File: src/rtl/fetch_unit.sv
// Instruction fetch stage: PC, ROM addressing, instruction register with valid/ready to decode.
// Optional HALT-opcode stop is compiled in with `define FETCH_HALT_EN.
module fetch_unit (
    input  logic        clk,
    input  logic        rst,
    output logic [15:0] rom_addr,
    input  logic [15:0] rom_data,
    input  logic        redirect_en,
    input  logic [15:0] redirect_addr,
    output logic [15:0] instr,
    output logic [15:0] instr_pc,
    output logic        instr_valid,
    input  logic        instr_ready,
    output logic        halted
);

    typedef enum logic [0:0] {
        ST_FETCH  = 1'b0,
        ST_HALTED = 1'b1
    } state_t;

    localparam logic [15:0] PC_STRIDE  = 16'd2;
    localparam logic [15:0] ALIGN_MASK = 16'hFFFE;
`ifdef FETCH_HALT_EN
    localparam logic [3:0]  HALT_OPCODE = 4'b1111;
`endif

    state_t      state_r, state_n;
    logic [15:0] pc_r, pc_n;
    logic [15:0] instr_r, instr_n;
    logic [15:0] instr_pc_r, instr_pc_n;
    logic        instr_valid_r, instr_valid_n;
    logic        can_load_s;
`ifdef FETCH_HALT_EN
    logic        halted_r, halted_n;
`endif

    // A new word may enter the register when fetching and the slot is empty or draining.
    always_comb begin
        can_load_s = 1'b0;
        case (state_r)
            ST_FETCH:  can_load_s = !instr_valid_r || instr_ready;
            ST_HALTED: can_load_s = 1'b0;
            default:   can_load_s = 1'b0;
        endcase
    end

    // Next-state and datapath selection: redirect beats load, load beats hold.
    always_comb begin
        state_n       = state_r;
        pc_n          = pc_r;
        instr_n       = instr_r;
        instr_pc_n    = instr_pc_r;
        instr_valid_n = instr_valid_r;
`ifdef FETCH_HALT_EN
        halted_n      = halted_r;
`endif
        if (redirect_en) begin
            // The held word is discarded even if decode takes it this cycle.
            pc_n          = redirect_addr & ALIGN_MASK;
            instr_valid_n = 1'b0;
            state_n       = ST_FETCH;
`ifdef FETCH_HALT_EN
            halted_n      = 1'b0;
`endif
        end else if (can_load_s) begin
            instr_n       = rom_data;
            instr_pc_n    = pc_r;
            instr_valid_n = 1'b1;
`ifdef FETCH_HALT_EN
            if (rom_data[15:12] == HALT_OPCODE) begin
                pc_n     = pc_r;
                state_n  = ST_HALTED;
                halted_n = 1'b1;
            end else begin
                pc_n     = pc_r + PC_STRIDE;
            end
`else
            pc_n          = pc_r + PC_STRIDE;
`endif
        end else if (instr_valid_r && instr_ready) begin
            // Only reachable while halted: the last word is consumed, nothing follows.
            instr_valid_n = 1'b0;
        end else begin
            instr_valid_n = instr_valid_r;
        end
    end

    // State and datapath registers with synchronous reset.
    always_ff @(posedge clk) begin
        if (rst) begin
            state_r       <= ST_FETCH;
            pc_r          <= 16'h0000;
            instr_r       <= 16'h0000;
            instr_pc_r    <= 16'h0000;
            instr_valid_r <= 1'b0;
        end else begin
            state_r       <= state_n;
            pc_r          <= pc_n;
            instr_r       <= instr_n;
            instr_pc_r    <= instr_pc_n;
            instr_valid_r <= instr_valid_n;
        end
    end

`ifdef FETCH_HALT_EN
    // Halt flag register.
    always_ff @(posedge clk) begin
        if (rst) begin
            halted_r <= 1'b0;
        end else begin
            halted_r <= halted_n;
        end
    end

    assign halted = halted_r;
`else
    assign halted = 1'b0;
`endif

    assign rom_addr    = pc_r;
    assign instr       = instr_r;
    assign instr_pc    = instr_pc_r;
    assign instr_valid = instr_valid_r;

endmodule

File: config.mk
export PLATFORM = asap7
export DESIGN_NAME = fetch_unit
export DESIGN_NICKNAME = d
export VERILOG_FILES = /design/src/rtl/fetch_unit.sv
export SDC_FILE = /design/constraint.sdc
export NUM_CORES = 1
export LEC_CHECK = 0
export ABC_AREA = 1
export BUFFER_PORTS_ARGS = -buffer_cell BUFx3_ASAP7_75t_R
export CORE_MARGIN = 0.5
export CORE_UTILIZATION = 53
export CORNER = WC
export CTS_CLUSTER_DIAMETER = 5
export CTS_CLUSTER_SIZE = 20
export DETAILED_ROUTE_END_ITERATION = 8
export HOLD_SLACK_MARGIN = 2.0
export PLACE_DENSITY = 0.94
export REMOVE_ABC_BUFFERS = 1
export SYNTH_ARGS = -nofsm -noshare
export SYNTH_HDL_FRONTEND = slang
export SYNTH_SLANG_ARGS = --single-unit
File: constraint.sdc
# times in ps, capacitances in fF
create_clock -name clk -period 440 [get_ports clk]
set_input_delay 88 -clock clk [delete_from_list [all_inputs] [get_ports clk]]
set_output_delay 88 -clock clk [all_outputs]
set_load 2 [all_outputs]
# Yosys cells after proc, flatten, opt, wreduce, memory -nomap -nowiden

Index checks and enable logic that the tools add are counted.

Multiplexer cells: 4
Bitwise logic cells: 1
Reductions and logical operators: 7
Add/sub/neg operators: 1

Operators by type and width:

| cell                                                             | count |
|---|---|
| 16-bit 2-to-1 mux                                                | 2 |
| 16-bit by 2-bit adder with 16-bit output (second input constant) | 1 |
| 2-bit nonzero test                                               | 2 |
| 1-bit 2-to-1 mux                                                 | 2 |
| 2-bit AND reduction                                              | 1 |
| 2-bit OR reduction                                               | 1 |
| 1-bit logical AND                                                | 1 |
| 1-bit logical NOT                                                | 1 |
| 1-bit logical OR                                                 | 1 |
| 1-bit NOT                                                        | 1 |

Register bits after elaboration: 49

# Depth between registers and ports, before layout

Gate-level depths: netlist of the first run.

Depth after elaboration: 4
Depth in mapped cells: 7

# Least setup slack after synthesis of the first run

Ideal clock, no wire load.

Path kind: reg2reg
From: register instr_valid_r (netlist: instr_valid)
To: register pc_r[4] (netlist: rom_addr[4])
Clock period less this slack: 319.8 ps
Data arrival time: 289.9 ps
Stages on the path, launching flop included: 7
Library setup time: 29.9 ps
Setup slack: 120.2 ps
Buffers on the path: 1
Path through: DFFHQNx1 NOR2x2 NOR2x2 INVx3 BUFx6f OR3x1 AOI21x1

Word-level cells in the longest chain between the ends: 3

RTL lines:

| item                         | line | source |
|---|---|---|
| from (decl)                  | 32   | `logic instr_valid_r, instr_valid_n;` |
| from (signal assigned)       | 102  | `instr_valid_r <= instr_valid_n;` |
| 1-bit logical NOT            | 42   | `ST_FETCH: can_load_s = !instr_valid_r \|\| instr_ready;` |
| 1-bit logical OR             | 42   |  |
| 2-bit nonzero test (no line) | --   |  |
| to (signal assigned)         | 99   | `pc_r <= pc_n;` |
| to (decl)                    | 29   | `logic [15:0] pc_r, pc_n;` |

No other way between the ends.
A chain may end at the register's enable or synchronous reset.

# Final worst setup path of the first run

From: register pc_r[7] (netlist: rom_addr[7])
To: output rom_addr[7]

RTL lines:

| item      | line | source |
|---|---|---|
| to (decl) | 6    | `output logic [15:0] rom_addr,` |

No word-level cell between the ends.

==> results.py, run 1 <==
metrics = {
    "run_status": {
        "status": "complete, no violations",
    },
    "synthesis": {
        "yosys.area_share.simple_pct": 18.61,
        "synth_cell_types": 26,
        "syn_area_per_cell_um2": 0.1223,
        "synth_xor_area_share_pct": 0,
        "synth-async-reset-ratio_pct": 0,
        "synth_comb_area_leader": "compound AO/OA/AOI/OAI gates",
        "yosysSeqAreaShare_pct": 37.23,
        "synth_seq_cells": 47,
        "synth_top_area_share_pct": 37.23,
        "syn_inst": 301,
        "syn_area_um2": 36.82,
        "synth_ff_type": "DFFHQNx1",
        "synth_top_area_cell": "DFFHQNx1",
        "synth.most_common_cell": "INVx1",
        "synth-compound-area-share_pct": 30.85,
        "synthAdderAreaFrac_pct": 0,
        "synth_top_cells_by_area": "DFFHQNx1, OA21x2, AOI21x1",
        "synthTopCellsByCount": "INVx1, DFFHQNx1, OA21x2",
        "yosysWarnings": 1,
    },
    "min_path": {
        "hold_end": "rom_addr[1]",
        "hp-start": "redirect_addr[1]",
        "min_delay_path_depth": 3,
        "hp-class": "in -> reg",
    },
    "die": {
        "die_w_um": 9.334,
        "start_util_pct": 55.01,
        "io_pins": 86,
        "dieHeight_um": 9.334,
        "dieArea_um2": 87.12,
        "rows": 30,
        "core-area_um2": 66.92,
    },
    "place": {
        "dp_hpwl_um": 501.2,
        "gp_congestion": 0.5137,
        "portBuffers": 81,
    },
    "cts": {
        "numCtsBuffers": 5,
        "clk_latency_ps": 88,
        "cts.sinks": 47,
        "cts_setup_buffers": 0,
        "cts_hold_buffers": 0,
        "clk_pin_slew_ps": 72,
        "cts_root_buf": "BUFx2",
        "cts.repair.resized": 0,
        "cts_max_level": 2,
        "cts_max_path_buffers": 2,
        "cts_tree": "built",
    },
    "sta": {
        "fin_worst_skew_ps": 10.64,
        "slew_viol_final": 0,
        "rsz0062_at_grt": "false",
        "setup_viol": 0,
        "period_minus_slack_ps": 386.2,
        "tns_ps": 0,
        "worst_pin_slew_ps": 205.9,
        "maxSlewHeadroom_pct": 35.65,
        "hold_violations": 0,
        "fmax_mhz": 2590,
        "timing.final.crit_share_pct": 87.76,
    },
    "routing": {
        "drtIter0Drc": 53,
        "drc": 0,
        "vias": 2620,
        "drt_pass1_iterations": 2,
        "routedWlPerCell_um": 1.494,
        "routed_wl_um": 650,
        "vias_per_cell": 6.023,
        "ant_nets": 0,
    },
    "power_and_ir_drop": {
        "power_w": 0.0002116,
        "powerDensity_nw_per_um2": 4715,
        "ir_drop_v": 0.001432,
        "leakage_nw": 550.2,
    },
    "worst_setup_path": {
        "ff2ff_setup_slack_ps": 76,
        "r2r_cells": 5,
        "path_class": "reg -> out",
        "r2r_start": "rom_addr[7]",
        "worstSetupEndpointType": "output port",
        "critical-path-max-stage-delay_ps": 126,
        "cp.arrival_ps": 298,
        "cp_cell_sequence": "INVx1, BUFx3",
        "cp_max_fo": 5,
        "worstReg2RegEnd": "rom_addr[11]",
        "start_kind": "flop",
        "slowest_stage": "DFFHQNx1",
        "critPathTopFamily": "flip-flops",
        "required_ps": 352,
        "path_buf_inv": 2,
    },
    "layout": {
        "diodes": 0,
        "final_nets": 410,
        "layout-drive-gt1-share_pct": 45.33,
        "syn2layout_area_growth_pct": 21.94,
    },
    "job": {
        "maxCapViolCount": 0,
    },
    "grt": {
        "grtUsageTotal_pct": 9.817,
        "grt_max_degree": 33,
        "grt_pass1_wl_um": 1114,
        "grt_pass1_vias": 2712,
        "grt_overflow": 0,
    },
}
-- worst max path at each step --
| stage | from | end | slack (ps) | cells past startpoint |
|---|---|---|---|---|
| 2_1_floorplan | instr_valid | rom_addr[4] | 8 | 5 |
| 3_3_place_gp | redirect_en | rom_addr[9] | 95 | 6 |
| 3_5_place_dp | redirect_en | rom_addr[6] | 92 | 6 |
| 4_1_cts | rom_addr[7] | rom_addr[7] | 55 | 2 |
| 5_1_grt | rom_addr[7] | rom_addr[7] | 40 | 2 |
| 6_report | rom_addr[7] | rom_addr[7] | 54 | 2 |
-- cells in the final DEF (no fill, tap or decap), types with 4 or more instances in the layout --
cell type	netlist	routed
AO21x1	5	5
NOR3x1	4	4
OA211x2	5	5
DFFHQNx1	47	47
AOI22x1	5	5
NOR2x1	18	18
OAI22x1	8	8
BUFx3	4	81
NAND2x1	21	21
BUFx2	15	11
OA21x2	41	41
OAI21x1	4	4
AOI211x1	7	7
AND2x2	16	16
INVx1	58	58
AOI21x1	22	22
-- worst min-delay path: stages --
cell     delay, ps
BUFx3           22
AOI22x1         14
AOI21x1         13
-- sequential cells by signal, summed over array words and instances (netlist names) --
register and count:
rom_addr 15, instr_valid 1, instr 16, instr_pc 15
-- stage by stage --
stage          worst slack (ps)  utilization, %  std cells  hold WS (ps)  cell area, um^2
2_1_floorplan             7.857               -        279         79.32            34.79
3_3_place_gp              94.58           66.12        427         85.99            44.25
3_5_place_dp              91.51           66.12        427         85.77            44.25
4_1_cts                   55.04           67.08        435         14.10            44.89
5_1_grt                   40.30           67.08        435         7.466            44.89
6_report                  53.83           67.08        435         15.95            44.89
-- power breakdown --
part	internal (W)	total (W)	switching, W
clock network	0.0000135	0.0000471	0.0000335
logic	0.0000269	0.0000532	0.0000258
registers	0.000107	0.000111	0.00000454
-- layer usage --
layer  vias up  global-route usage (%)  wire, um
M7           -                       0         0
M6           0                       0         0
M5           0                   4.356        34
M4          57                   2.915        51
M3         164                   19.00       312
M2        1311                   21.81       251
M1        1088                       -         -
-- cells by family after synthesis --
| family | after synthesis |
|---|---|
| simple gates | 71 |
| buf+inv | 85 |
| other cells | 1 |
| compound gates | 97 |
| flops | 47 |
-- final cells by class --
type	count	area [um^2]
clock buffer	6	0.4374
clock inverter	2	0.2041
fill	349	22.03
inverter	61	2.741
multi-input combinational	168	18.21
sequential	47	13.71
tap	60	1.750
tie	3	0.1312
timing repair buffer	88	7.713
Power figures use the tool's default switching activity.
==> run 2: changes to the inputs <==
--- a/config.mk
+++ b/config.mk
@@ -5,16 +5,15 @@
 export SDC_FILE = /design/constraint.sdc
 export NUM_CORES = 1
 export LEC_CHECK = 0
-export ABC_AREA = 1
 export BUFFER_PORTS_ARGS = -buffer_cell BUFx3_ASAP7_75t_R
 export CORE_MARGIN = 0.5
-export CORE_UTILIZATION = 53
+export CORE_UTILIZATION = 52
 export CORNER = WC
 export CTS_CLUSTER_DIAMETER = 5
 export CTS_CLUSTER_SIZE = 20
 export DETAILED_ROUTE_END_ITERATION = 8
 export HOLD_SLACK_MARGIN = 2.0
-export PLACE_DENSITY = 0.94
+export PLACE_DENSITY = 0.93
 export REMOVE_ABC_BUFFERS = 1
 export SYNTH_ARGS = -nofsm -noshare
 export SYNTH_HDL_FRONTEND = slang
==> run 2 against run 1 <==
Synthesized cell count decreased by 0.66%. Final area is 9.6% lower. Clock skew decreased by 1.5 ps. Power down 5.7%. Clock-buffer cell count unchanged. Die area shrank 2.6%. Maximum frequency rose by 2.6%. Wire length shrank 2.3%. Global-route usage shrank 0.54 points. Critical endpoint is now rom_addr[12].
==> results.py, run 2 <==
metrics = {
    "run_status": {
        "status": "complete, no violations",
    },
    "layout": {
        "largest_reg_flops": 16,
        "fillers": 376,
        "layout-drive-gt1-share_pct": 48.06,
        "syn2layout_area_growth_pct": 15.72,
        "diodes": 0,
        "final_nets": 372,
        "final_common_cell": "BUFx3",
        "register_area_um2": 13.71,
        "fin_cells": 395,
        "multiInputGateArea_um2": 14.58,
        "final_cell_mix": "BUFx3, INVx1, DFFHQNx1",
        "final_area_um2": 40.58,
    },
    "routing": {
        "wl_m3_um": 306,
        "ant_nets": 0,
        "vias": 2627,
        "drt_pass1_iterations": 3,
        "drtIter0Drc": 75,
        "highest_layer": "M5",
        "drt-m2-wl_um": 236,
        "drc": 0,
        "routed_wl_um": 635,
        "routedWlPerCell_um": 1.608,
        "vias_per_cell": 6.651,
        "wl_m4_um": 63,
    },
    "synthesis": {
        "syn_area_per_cell_um2": 0.1173,
        "synthTopCellsByCount": "BUFx2, INVx1, DFFHQNx1",
        "synth_seq_cells": 47,
        "synth_top_cells_by_area": "DFFHQNx1, OA211x2, BUFx2",
        "yosysSeqAreaShare_pct": 39.09,
        "synth_top_area_cell": "DFFHQNx1",
        "syn_inst": 299,
        "synth.most_common_cell": "BUFx2",
        "synth_cell_types": 31,
        "synth_ff_type": "DFFHQNx1",
        "synth_top_area_share_pct": 39.09,
        "synth-async-reset-ratio_pct": 0,
        "syn_area_um2": 35.07,
        "yosysWarnings": 1,
    },
    "cts": {
        "cts_max_level": 2,
        "clk_latency_ps": 82,
        "cts_tree": "built",
        "cts_setup_buffers": 0,
        "cts.repair.resized": 0,
        "clk_pin_slew_ps": 61,
        "cts_root_buf": "BUFx2",
        "cts_max_path_buffers": 2,
        "cts_hold_buffers": 0,
        "cts.sinks": 47,
        "numCtsBuffers": 5,
    },
    "die": {
        "rows": 30,
        "core-area_um2": 66.05,
        "die_w_um": 9.211,
        "dieArea_um2": 84.84,
        "dieHeight_um": 9.211,
        "start_util_pct": 53.09,
        "io_pins": 86,
    },
    "sta": {
        "setup_viol": 0,
        "rsz0062_at_grt": "false",
        "fin_worst_skew_ps": 9.093,
        "maxSlewHeadroom_pct": 40.79,
        "hold_violations": 0,
        "period_minus_slack_ps": 376.3,
        "worst_pin_slew_ps": 189.5,
        "fin_hold_ws_ps": 13.21,
        "timing.final.crit_share_pct": 85.53,
        "slew_viol_final": 0,
        "fmax_mhz": 2657,
    },
    "grt": {
        "grt_overflow": 0,
        "grtUsageTotal_pct": 9.276,
        "grt_pass1_vias": 2474,
        "grt_pass1_wl_um": 1047,
        "grt_max_degree": 44,
    },
    "worst_setup_path": {
        "critical-path-max-stage-delay_ps": 117,
        "start_kind": "flop",
        "critPathTopFamily": "simple AND/OR/NAND/NOR gates",
        "path_buf_inv": 0,
        "required_ps": 501,
        "cp.arrival_ps": 437,
        "slowest_stage": "DFFHQNx1",
        "cp_cell_sequence": "OR4x2, OR5x2, NAND2x1, AO32x1",
        "cp_max_fo": 6,
        "worstSetupEndpointType": "flop",
        "path_class": "reg -> reg",
    },
    "place": {
        "placed_cell_area_um2": 40.14,
        "dp_hpwl_um": 453.1,
        "placed_cells": 389,
        "portBuffers": 81,
        "gp_congestion": 0.4942,
    },
    "job": {
        "maxCapViolCount": 0,
    },
    "power_and_ir_drop": {
        "ir_drop_v": 0.001258,
        "leakage_nw": 516.0,
        "powerDensity_nw_per_um2": 4916,
    },
    "min_path": {
        "hp-class": "in -> reg",
    },
}
==> run 2: metrics by stage <==
step                      total power [W]  worst slack (ps)  setup TNS, ps  utilization (%)
after floorplan                 0.0001429            -208.1          -4522                -
after global placement          0.0001632             56.27              0            60.77
after detailed placement        0.0001639             54.95              0            60.77
after CTS                       0.0002003             64.07              0            61.43
after global routing            0.0002049             52.03              0            61.43
final                           0.0001995             63.69              0            61.43
==> run 2: final timing paths <==
| kind | start | to | slack (ps) | depth (start not counted) |
|---|---|---|---|---|
| hold / removal | rst | rom_addr[3] | 13 | 2 |
| setup / recovery | rom_addr[1] | rom_addr[12] | 64 | 4 |
| hold reg to reg | rom_addr[12] | rom_addr[12] | 108 | 2 |
| setup reg to reg | rom_addr[1] | rom_addr[12] | 64 | 4 |
==> run 2: report_power, final <==
| part | internal, W | switching, W |
|---|---|---|
| Combinational | 0.0000272 | 0.0000219 |
| Sequential | 0.000107 | 0.00000356 |
| Clock | 0.0000109 | 0.0000287 |
| Total | 0.000145 | 0.0000541 |
==> run 2: area by class of cell <==
cell class                      count  area share [%]
Tie cell                            3          0.3234
Sequential cell                    47           33.78
Clock buffer                        6           1.078
Timing Repair Buffer               87           18.90
Tap cell                           60           4.312
Multi-Input combinational cell    140           35.93
Inverter                           52           5.677
==> run 2: worst reg2reg max path, stage delays in order (launching register included) <==
cell and delay [ps]:
DFFHQNx1 117, OR4x2 90, OR5x2 91, NAND2x1 18
AO32x1 39
==> run 2: metal layers <==
metal | vias up | track usage (%)
M6 | 0 | 0
M7 | - | 0
M3 | 194 | 18.19
M1 | 1027 | -
M2 | 1354 | 20.25
M5 | 0 | 3.130
M4 | 52 | 3.672
==> run 2: cells by family after synthesis <==
kind of cell | Yosys count | synth area share [%]
buffers and inverters | 111 | 19.21
DFF | 47 | 39.09
other | 1 | 0.1247
AOI/OAI and AO/OA | 54 | 17.80
and+or+nand+nor | 81 | 21.37
xor gates and xnor gates | 5 | 2.412
==> run 3: changes to the inputs <==
--- a/config.mk
+++ b/config.mk
@@ -7,13 +7,13 @@
 export LEC_CHECK = 0
 export BUFFER_PORTS_ARGS = -buffer_cell BUFx3_ASAP7_75t_R
 export CORE_MARGIN = 0.5
-export CORE_UTILIZATION = 52
+export CORE_UTILIZATION = 55
 export CORNER = WC
 export CTS_CLUSTER_DIAMETER = 5
 export CTS_CLUSTER_SIZE = 20
 export DETAILED_ROUTE_END_ITERATION = 8
 export HOLD_SLACK_MARGIN = 2.0
-export PLACE_DENSITY = 0.93
+export PLACE_DENSITY = 0.95
 export REMOVE_ABC_BUFFERS = 1
 export SYNTH_ARGS = -nofsm -noshare
 export SYNTH_HDL_FRONTEND = slang
==> constraint.sdc (replaced) <==
# times in ps, capacitances in fF
create_clock -name clk -period 470 [get_ports clk]
set_input_delay 94 -clock clk [delete_from_list [all_inputs] [get_ports clk]]
set_output_delay 94 -clock clk [all_outputs]
set_load 2 [all_outputs]
==> run 3 against run 2 <==
Wire length shrank 0.16%. Clock-buffer cell count is 2 higher. Maximum frequency down 1.8%. Critical path type unchanged. Register-to-register slack better by 23 ps. Critical endpoint unchanged.
==> results.py, run 3 (synthesis results as in run 2) <==
metrics = {
    "run_status": {
        "status": "complete, no violations",
    },
    "place": {
        "gp_congestion": 0.5123,
        "placed_cell_area_um2": 40.12,
        "dp_hpwl_um": 454.2,
        "portBuffers": 81,
    },
    "cts": {
        "numCtsBuffers": 5,
        "clk_pin_slew_ps": 71,
        "cts_max_path_buffers": 2,
        "cts_tree": "built",
        "cts_setup_buffers": 0,
        "clk_latency_ps": 86,
        "cts_hold_buffers": 0,
        "cts_max_level": 2,
        "cts.sinks": 47,
        "cts.repair.resized": 0,
        "cts_root_buf": "BUFx2",
    },
    "sta": {
        "slew_viol_final": 0,
        "fin_worst_skew_ps": 9.805,
        "setup_viol": 0,
        "hold_violations": 0,
        "maxSlewHeadroom_pct": 39.53,
        "period_minus_slack_ps": 383.4,
        "fin_hold_ws_ps": 14.40,
        "timing.final.crit_share_pct": 81.57,
        "fmax_mhz": 2608,
        "worst_pin_slew_ps": 193.5,
        "rsz0062_at_grt": "false",
    },
    "power_and_ir_drop": {
        "ir_drop_v": 0.001821,
        "combPwrFrac_pct": 20.1,
        "powerDensity_nw_per_um2": 5541,
        "seqPwrFrac_pct": 44.9,
        "p_clk_share_pct": 35.0,
        "internal_power_w": 0.0001746,
        "p_sw_w": 0.00005522,
        "leakage_nw": 538.4,
        "switching_share_pct": 23.98,
    },
    "routing": {
        "routedWlPerCell_um": 1.597,
        "vias_per_cell": 6.642,
        "drc": 0,
        "wl_m3_um": 294,
        "vias": 2637,
        "drt-m2-wl_um": 236,
        "ant_nets": 0,
        "drt_pass1_iterations": 3,
        "routed_wl_um": 634,
        "wl_m4_um": 70,
        "drtIter0Drc": 38,
    },
    "die": {
        "core-area_um2": 62.15,
        "dieHeight_um": 8.984,
        "io_pins": 86,
        "start_util_pct": 56.42,
        "dieArea_um2": 80.71,
        "die_w_um": 8.984,
        "rows": 29,
    },
    "worst_setup_path": {
        "cp.arrival_ps": 447,
        "worstSetupEndpointType": "flop",
        "required_ps": 533,
        "start_kind": "flop",
        "r2r_start": "rom_addr[2]",
        "startpoint": "rom_addr[2]",
        "path_class": "reg -> reg",
        "cp_max_fo": 6,
    },
    "job": {
        "maxCapViolCount": 0,
    },
    "grt": {
        "grt_pass1_wl_um": 1003,
        "grt_max_degree": 43,
        "busiest_layer": "M2",
        "use_m4_pct": 2.943,
        "grt_pass1_vias": 2355,
        "grtUsageTotal_pct": 9.882,
        "grt_overflow": 0,
        "grt_use_m2_pct": 22.17,
        "use_m3_pct": 19.16,
    },
    "layout": {
        "fillers": 337,
        "layout-drive-gt1-share_pct": 48.67,
        "final_cell_mix": "BUFx3, INVx1, DFFHQNx1",
        "final_common_cell": "BUFx3",
        "largest_reg_flops": 16,
        "final_nets": 374,
        "multiInputGateArea_um2": 14.58,
        "final_area_um2": 41.57,
        "syn2layout_area_growth_pct": 18.54,
        "diodes": 0,
        "register_area_um2": 13.71,
    },
    "min_path": {
        "hp-class": "in -> reg",
        "hp-start": "rst",
    },
}
-- run 3: layer usage --
layer  part of all wire (%)  up-vias
M1                        -     1033
M2                       37     1368
M3                       46      186
M4                       11       50
M5                      5.0        0
M6                        0        0
M7                        0        -
-- run 3: power groups by stage --
stage               combinational [W]  clock [W]  sequential [W]
floorplan                   0.0000271          0        0.000107
global placement            0.0000458          0        0.000107
detailed placement          0.0000463          0        0.000107
CTS                         0.0000464  0.0000809        0.000103
global route                0.0000484  0.0000834        0.000104
finish                      0.0000462  0.0000806        0.000103
-- run 3: worst max-delay path: stages (launching register included) --
cell and delay [ps]:
DFFHQNx1 120, OR4x2 91, OR5x2 91, NAND2x1 19
AO32x1 40
-- run 3: worst paths after layout --
path / end / slack (ps) / depth (start not counted)
setup / recovery: rom_addr[12] / 87 / 4
setup reg to reg: rom_addr[12] / 87 / 4
hold / removal: rom_addr[3] / 14 / 2
hold reg to reg: rom_addr[12] / 106 / 2
-- run 3: final cells by class --
type / count / share of cell area, %
multi-input cells: 140 / 35.08
clock buffers: 8 / 3.472
well taps: 58 / 4.069
inverters: 52 / 5.542
repair buffers: 89 / 18.55
flip-flops and latches: 47 / 32.97
tie cells: 3 / 0.3157
-- run 3: stage by stage --
| stage | instances | setup WS, ps | setup TNS [ps] | power (W) | utilization, % |
|---|---|---|---|---|---|
| detailed placement | 389 | 77.52 | 0 | 0.0001534 | 64.56 |
| global placement | 389 | 78.21 | 0 | 0.0001528 | 64.56 |
| CTS | 397 | 88.05 | 0 | 0.0002308 | 66.88 |
| floorplan | 242 | -182.6 | -3590 | 0.0001338 | - |
| finish | 397 | 86.61 | 0 | 0.0002303 | 66.88 |
| global route | 397 | 74.93 | 0 | 0.0002356 | 66.88 |
